File: config.mk
export PLATFORM = ihp-sg13g2
export DESIGN_NAME = fifo_tx_sequencer
export DESIGN_NICKNAME = d
export VERILOG_FILES = /design/src/rtl/fifo_tx_sequencer.sv
export SDC_FILE = /design/constraint.sdc
export NUM_CORES = 1
export LEC_CHECK = 0
export ABC_CLOCK_PERIOD_IN_PS = 1900
export BUFFER_PORTS_ARGS = -buffer_cell sg13g2_buf_2
export CAP_MARGIN = 20
export CORE_ASPECT_RATIO = 0.75
export CORE_UTILIZATION = 40
export CTS_BUF_LIST = sg13g2_buf_2
export DETAILED_ROUTE_END_ITERATION = 10
export GPL_TIMING_DRIVEN = 0
export SYNTH_ARGS = -nofsm -noshare
export SYNTH_HDL_FRONTEND = slang
export SYNTH_SLANG_ARGS = --single-unit
export TNS_END_PERCENT = 100
File: constraint.sdc
create_clock -name CLK -period 1.9 [get_ports CLK]
set_input_delay 0.19 -clock CLK [delete_from_list [all_inputs] [get_ports CLK]]
set_output_delay 0.19 -clock CLK [all_outputs]
set_load 0.01 [all_outputs]
File: src/rtl/fifo_tx_sequencer.sv
// fifo_tx_sequencer: read-side sequencer that pops bytes from the async FIFO
// and hands them to UART TX with an inter-frame gap, busy timeout and frame count.
module fifo_tx_sequencer #(
    parameter int DATA_WIDTH   = 8,
    parameter int BUSY_TIMEOUT = 16,
    parameter int GAP_CYCLES   = 2,
    parameter int CNT_WIDTH    = 16
) (
    input  logic                  CLK,
    input  logic                  RST,
    input  logic                  ENABLE,
    input  logic                  ERR_CLR,
    input  logic                  FIFO_EMPTY,
    input  logic [DATA_WIDTH-1:0] FIFO_RD_DATA,
    output logic                  FIFO_R_INC,
    input  logic                  TX_BUSY,
    output logic [DATA_WIDTH-1:0] TX_P_DATA,
    output logic                  TX_DATA_VALID,
    output logic                  ACTIVE,
    output logic                  TIMEOUT_ERR,
    output logic [CNT_WIDTH-1:0]  FRAME_CNT
);

    localparam int TW = (BUSY_TIMEOUT > 1) ? $clog2(BUSY_TIMEOUT) : 1;
    localparam int GW = (GAP_CYCLES > 1) ? $clog2(GAP_CYCLES) : 1;

    localparam logic [TW-1:0] TO_LAST = TW'(BUSY_TIMEOUT - 1);
    // A zero-length gap still spends one cycle in GAP
    localparam logic [GW-1:0] GAP_LAST =
        (GAP_CYCLES > 1) ? GW'(GAP_CYCLES - 1) : '0;

    typedef enum logic [2:0] {
        IDLE,
        POP,
        SEND,
        WAIT_BUSY,
        WAIT_DONE,
        GAP
    } state_t;

    state_t                state_q;
    state_t                state_d;
    logic [TW-1:0]         to_cnt_q;
    logic [TW-1:0]         to_cnt_d;
    logic [GW-1:0]         gap_cnt_q;
    logic [GW-1:0]         gap_cnt_d;
    logic                  r_inc_d;
    logic                  valid_d;
    logic [DATA_WIDTH-1:0] tx_data_d;
    logic                  err_d;
    logic [CNT_WIDTH-1:0]  frame_cnt_d;
    logic                  active_d;

    always_ff @(posedge CLK or negedge RST) begin
        if (!RST) begin
            state_q       <= IDLE;
            to_cnt_q      <= '0;
            gap_cnt_q     <= '0;
            FIFO_R_INC    <= 1'b0;
            TX_DATA_VALID <= 1'b0;
            TX_P_DATA     <= '0;
            TIMEOUT_ERR   <= 1'b0;
            FRAME_CNT     <= '0;
            ACTIVE        <= 1'b0;
        end else begin
            state_q       <= state_d;
            to_cnt_q      <= to_cnt_d;
            gap_cnt_q     <= gap_cnt_d;
            FIFO_R_INC    <= r_inc_d;
            TX_DATA_VALID <= valid_d;
            TX_P_DATA     <= tx_data_d;
            TIMEOUT_ERR   <= err_d;
            FRAME_CNT     <= frame_cnt_d;
            ACTIVE        <= active_d;
        end
    end

    always_comb begin
        state_d     = state_q;
        to_cnt_d    = to_cnt_q;
        gap_cnt_d   = '0;
        r_inc_d     = 1'b0;
        valid_d     = 1'b0;
        tx_data_d   = TX_P_DATA;
        // A timeout raised below overrides a same-cycle clear
        err_d       = TIMEOUT_ERR & ~ERR_CLR;
        frame_cnt_d = FRAME_CNT;

        unique case (state_q)
            IDLE: begin
                if (ENABLE && !FIFO_EMPTY) begin
                    tx_data_d = FIFO_RD_DATA;
                    r_inc_d   = 1'b1;
                    state_d   = POP;
                end
            end
            POP: begin
                valid_d = 1'b1;
                state_d = SEND;
            end
            SEND: begin
                to_cnt_d = '0;
                state_d  = WAIT_BUSY;
            end
            WAIT_BUSY: begin
                if (TX_BUSY) begin
                    state_d = WAIT_DONE;
                end else if (to_cnt_q == TO_LAST) begin
                    err_d   = 1'b1;
                    state_d = GAP;
                end else begin
                    to_cnt_d = to_cnt_q + 1'b1;
                end
            end
            WAIT_DONE: begin
                if (!TX_BUSY) begin
                    frame_cnt_d = FRAME_CNT + 1'b1;
                    state_d     = GAP;
                end
            end
            GAP: begin
                if (gap_cnt_q >= GAP_LAST) begin
                    state_d = IDLE;
                end else begin
                    gap_cnt_d = gap_cnt_q + 1'b1;
                end
            end
            default: begin
                state_d = IDLE;
            end
        endcase

        active_d = (state_d != IDLE);
    end

endmodule

==> out/results.ini <==
[worst_setup_path]
slowest_delay_ns = 0.19
crit_path_start_kind = register
cp_max_fo = 8
end_kind = register
cp_cell_sequence = buf_8, buf_1, nor3_1, nand3b_1, buf_2, buf_1, mux2_1
arrival_ns = 1.46
slowest_stage = dfrbpq_1
crit_type = register to register
critPathRequiredTime_ns = 2.03
cpMostUsedCell = buf_1

[cts]
clock_latency_ns = 0.25
cts_tree = done
hold_buffers = 0
numCtsBuffers = 9
clock_tree.buffer_depth = 2
htreeDepth = 3
cts.clk_slew.worst_paths_ns = 0.06
cts_resized = 0
postCtsSetupRepairBufs = 0
numClockSinks = 36
root_buffer = buf_2

[synth]
syn_inst = 139
ys_ff_latch = 36
ys_top_cells_by_count = 36 x dfrbpq_1, 10 x inv_1
synthMostInstantiatedCell = dfrbpq_1
synth.yosys.warnings = 1
yosysUniqueCellTypes = 25
synth_area_per_cell_sq_um = 20.56
syn_nets = 153
ys.flop_type = dfrbpq_1
synthTopCellsByArea = dfrbpq_1 62%, mux2_1 5.7%, xnor2_1 4.6%, xor2_1 3.6%, a21oi_1 2.9%
synth_top_area_frac = 0.6172
yosysSeqAreaShare = 0.6172
netlist.top_cell.by_area = dfrbpq_1
synth_area_sq_um = 2858

[drt]
dr.pass1.iters = 4
routed_wl_mm = 5.123
avgViaCountPerCell = 5.811
drt_iter0_drc = 66
drc = 0
ant_nets = 0
wire_per_inst_um = 25.49
vias = 1168

[die]
die-height_um = 108.2
rows = 18
initial_utilization = 0.4332
fp.dieW_um = 132.6
io_pins = 42
dieArea_sq_um = 14350
design.core.area_sq_um = 6597
taps = 0

[global_routing]
antenna_found_initial = 0
use_metal3 = 0.08950
gr-usage-metal4 = 0
top_usage_layer = Metal2
grt_use_total = 0.05409
grt_pass1_wl_mm = 8.337
grt_max_degree = 9
grt_util_metal2 = 0.1313
grt_pass1_vias = 1257
grt_overflow = 0

[run_status]
status = finished clean

[placed_design]
io_buffers = 41
place.gp.congestion = 0.4929
dp_hpwl_mm = 3.972
dp_slack_ns = 0.5731

[layout]
drive_gt1_frac = 0.2736
syn_to_final_growth_pct = 18.67
num-nets-final = 213
antenna_cells = 0
final_util = 0.5140

[sta]
finalHoldViolations = 0
fmax_mhz = 752.9
finalSetupViolCount = 0
worst_pin_slew_ns = 0.2976
setup_slack_ns = 0.5718
slew_headroom = 0.8813
drv_fanout = 0
fin_crit_sh = 0.6991
setup_tns_ns = 0
rsz0062_at_grt = false
slew_viol_final = 0
skew_ns = 0.007768
post-route-min-period_ns = 1.328

[power_and_ir_drop]
p_leak_nw = 217.5
power.density_nw_per_um2 = 612.1
peakVddDrop_v = 0.003225

[run]
drv_cap = 0

[min_path]
worst_hold_path_type = primary input to register

-- power by group --
group,switching [W],internal [W]
Combinational,0.000210,0.000222
Clock,0.000167,0.0000992
Sequential,0.0000958,0.00128
-- per-layer routing --
| metal | up-vias | routed length [um] |
|---|---|---|
| Metal2 | 537 | 2604 |
| Metal3 | 12 | 2489 |
| Metal4 | 0 | 30 |
| Metal5 | - | 0 |
| Metal1 | 619 | - |
-- layout make-up --
cell class,instances,area [sq um]
Fill cell,372,3206
Sequential cell,36,1764
Multi-Input combinational cell,90,992.5
Timing Repair Buffer,49,430.0
Clock buffer,9,81.65
Inverter,10,54.43
Buffer,3,47.17
Clock inverter,4,21.77
-- placed cells by master (no fill, tap or decap) --
master    netlist  final
a22oi_1         1      1
mux2_1          9      9
nand3_1         6      6
nor4_1          3      3
nor2_2          1      1
nand4_1         3      3
nor2b_1         2      2
o21ai_1         5      5
xor2_1          7      7
buf_4           1      1
nand3b_1        1      1
buf_1           0      8
inv_1          10     14
a21oi_1         9      9
buf_2           1     51
nor3_1          8      8
dfrbpq_1       36     36
and3_1          3      3
nand2_1         9      9
buf_8           1      1
and4_1          1      1
nor2_1          8      8
and2_1          2      2
nor2b_2         1      1
nand2b_1        2      2
xnor2_1         9      9
-- kinds of logic after synthesis --
group	synth area share
buffers and inverters	0.03556
muxes	0.05714
xor gates and xnor gates	0.08127
and+or+nand+nor	0.1606
AOI/OAI and AO/OA	0.04824
DFF	0.6172
-- flip-flops by register name (all words and copies together), names as in the netlist --
| register | flops |
|---|---|
| to_cnt_q | 4 |
| state_q | 3 |
| TIMEOUT_ERR | 1 |
| TX_P_DATA | 8 |
| FIFO_R_INC | 1 |
| FRAME_CNT | 16 |
| TX_DATA_VALID | 1 |
| gap_cnt_q | 1 |
| ACTIVE | 1 |
-- worst max-delay path: cells and delay by family (launching register included) --
kind / cells / cell delay [ns]
flip-flops: 1 / 0.19
AND/OR/NAND/NOR: 2 / 0.32
buffers and inverters: 4 / 0.51
multiplexers: 1 / 0.18
-- stage by stage --
step	instance area [sq um]	hold WS (ns)	power, W	std cells
2_1_floorplan	2858	0.2330	0.001632	139
3_3_place_gp	3230	0.2482	0.001798	180
3_5_place_dp	3288	0.2527	0.001831	188
4_1_cts	3391	0.06621	0.002091	201
5_1_grt	3391	0.03505	0.002193	201
6_report	3391	0.07827	0.002076	201
-- final timing paths --
check | from | to | slack (ns) | cells after the start
setup / recovery | state_q[0] | TX_P_DATA[5] | 0.57 | 7
hold / removal | ERR_CLR | TIMEOUT_ERR | 0.08 | 2
setup reg to reg | state_q[0] | TX_P_DATA[5] | 0.57 | 7
hold reg to reg | gap_cnt_q | gap_cnt_q | 0.27 | 1
max in group asynchronous | RST | FRAME_CNT[5] | 1.09 | 4
min in group asynchronous | RST | FRAME_CNT[6] | 0.25 | 2
Note: power is estimated with default switching activity, not from simulation.
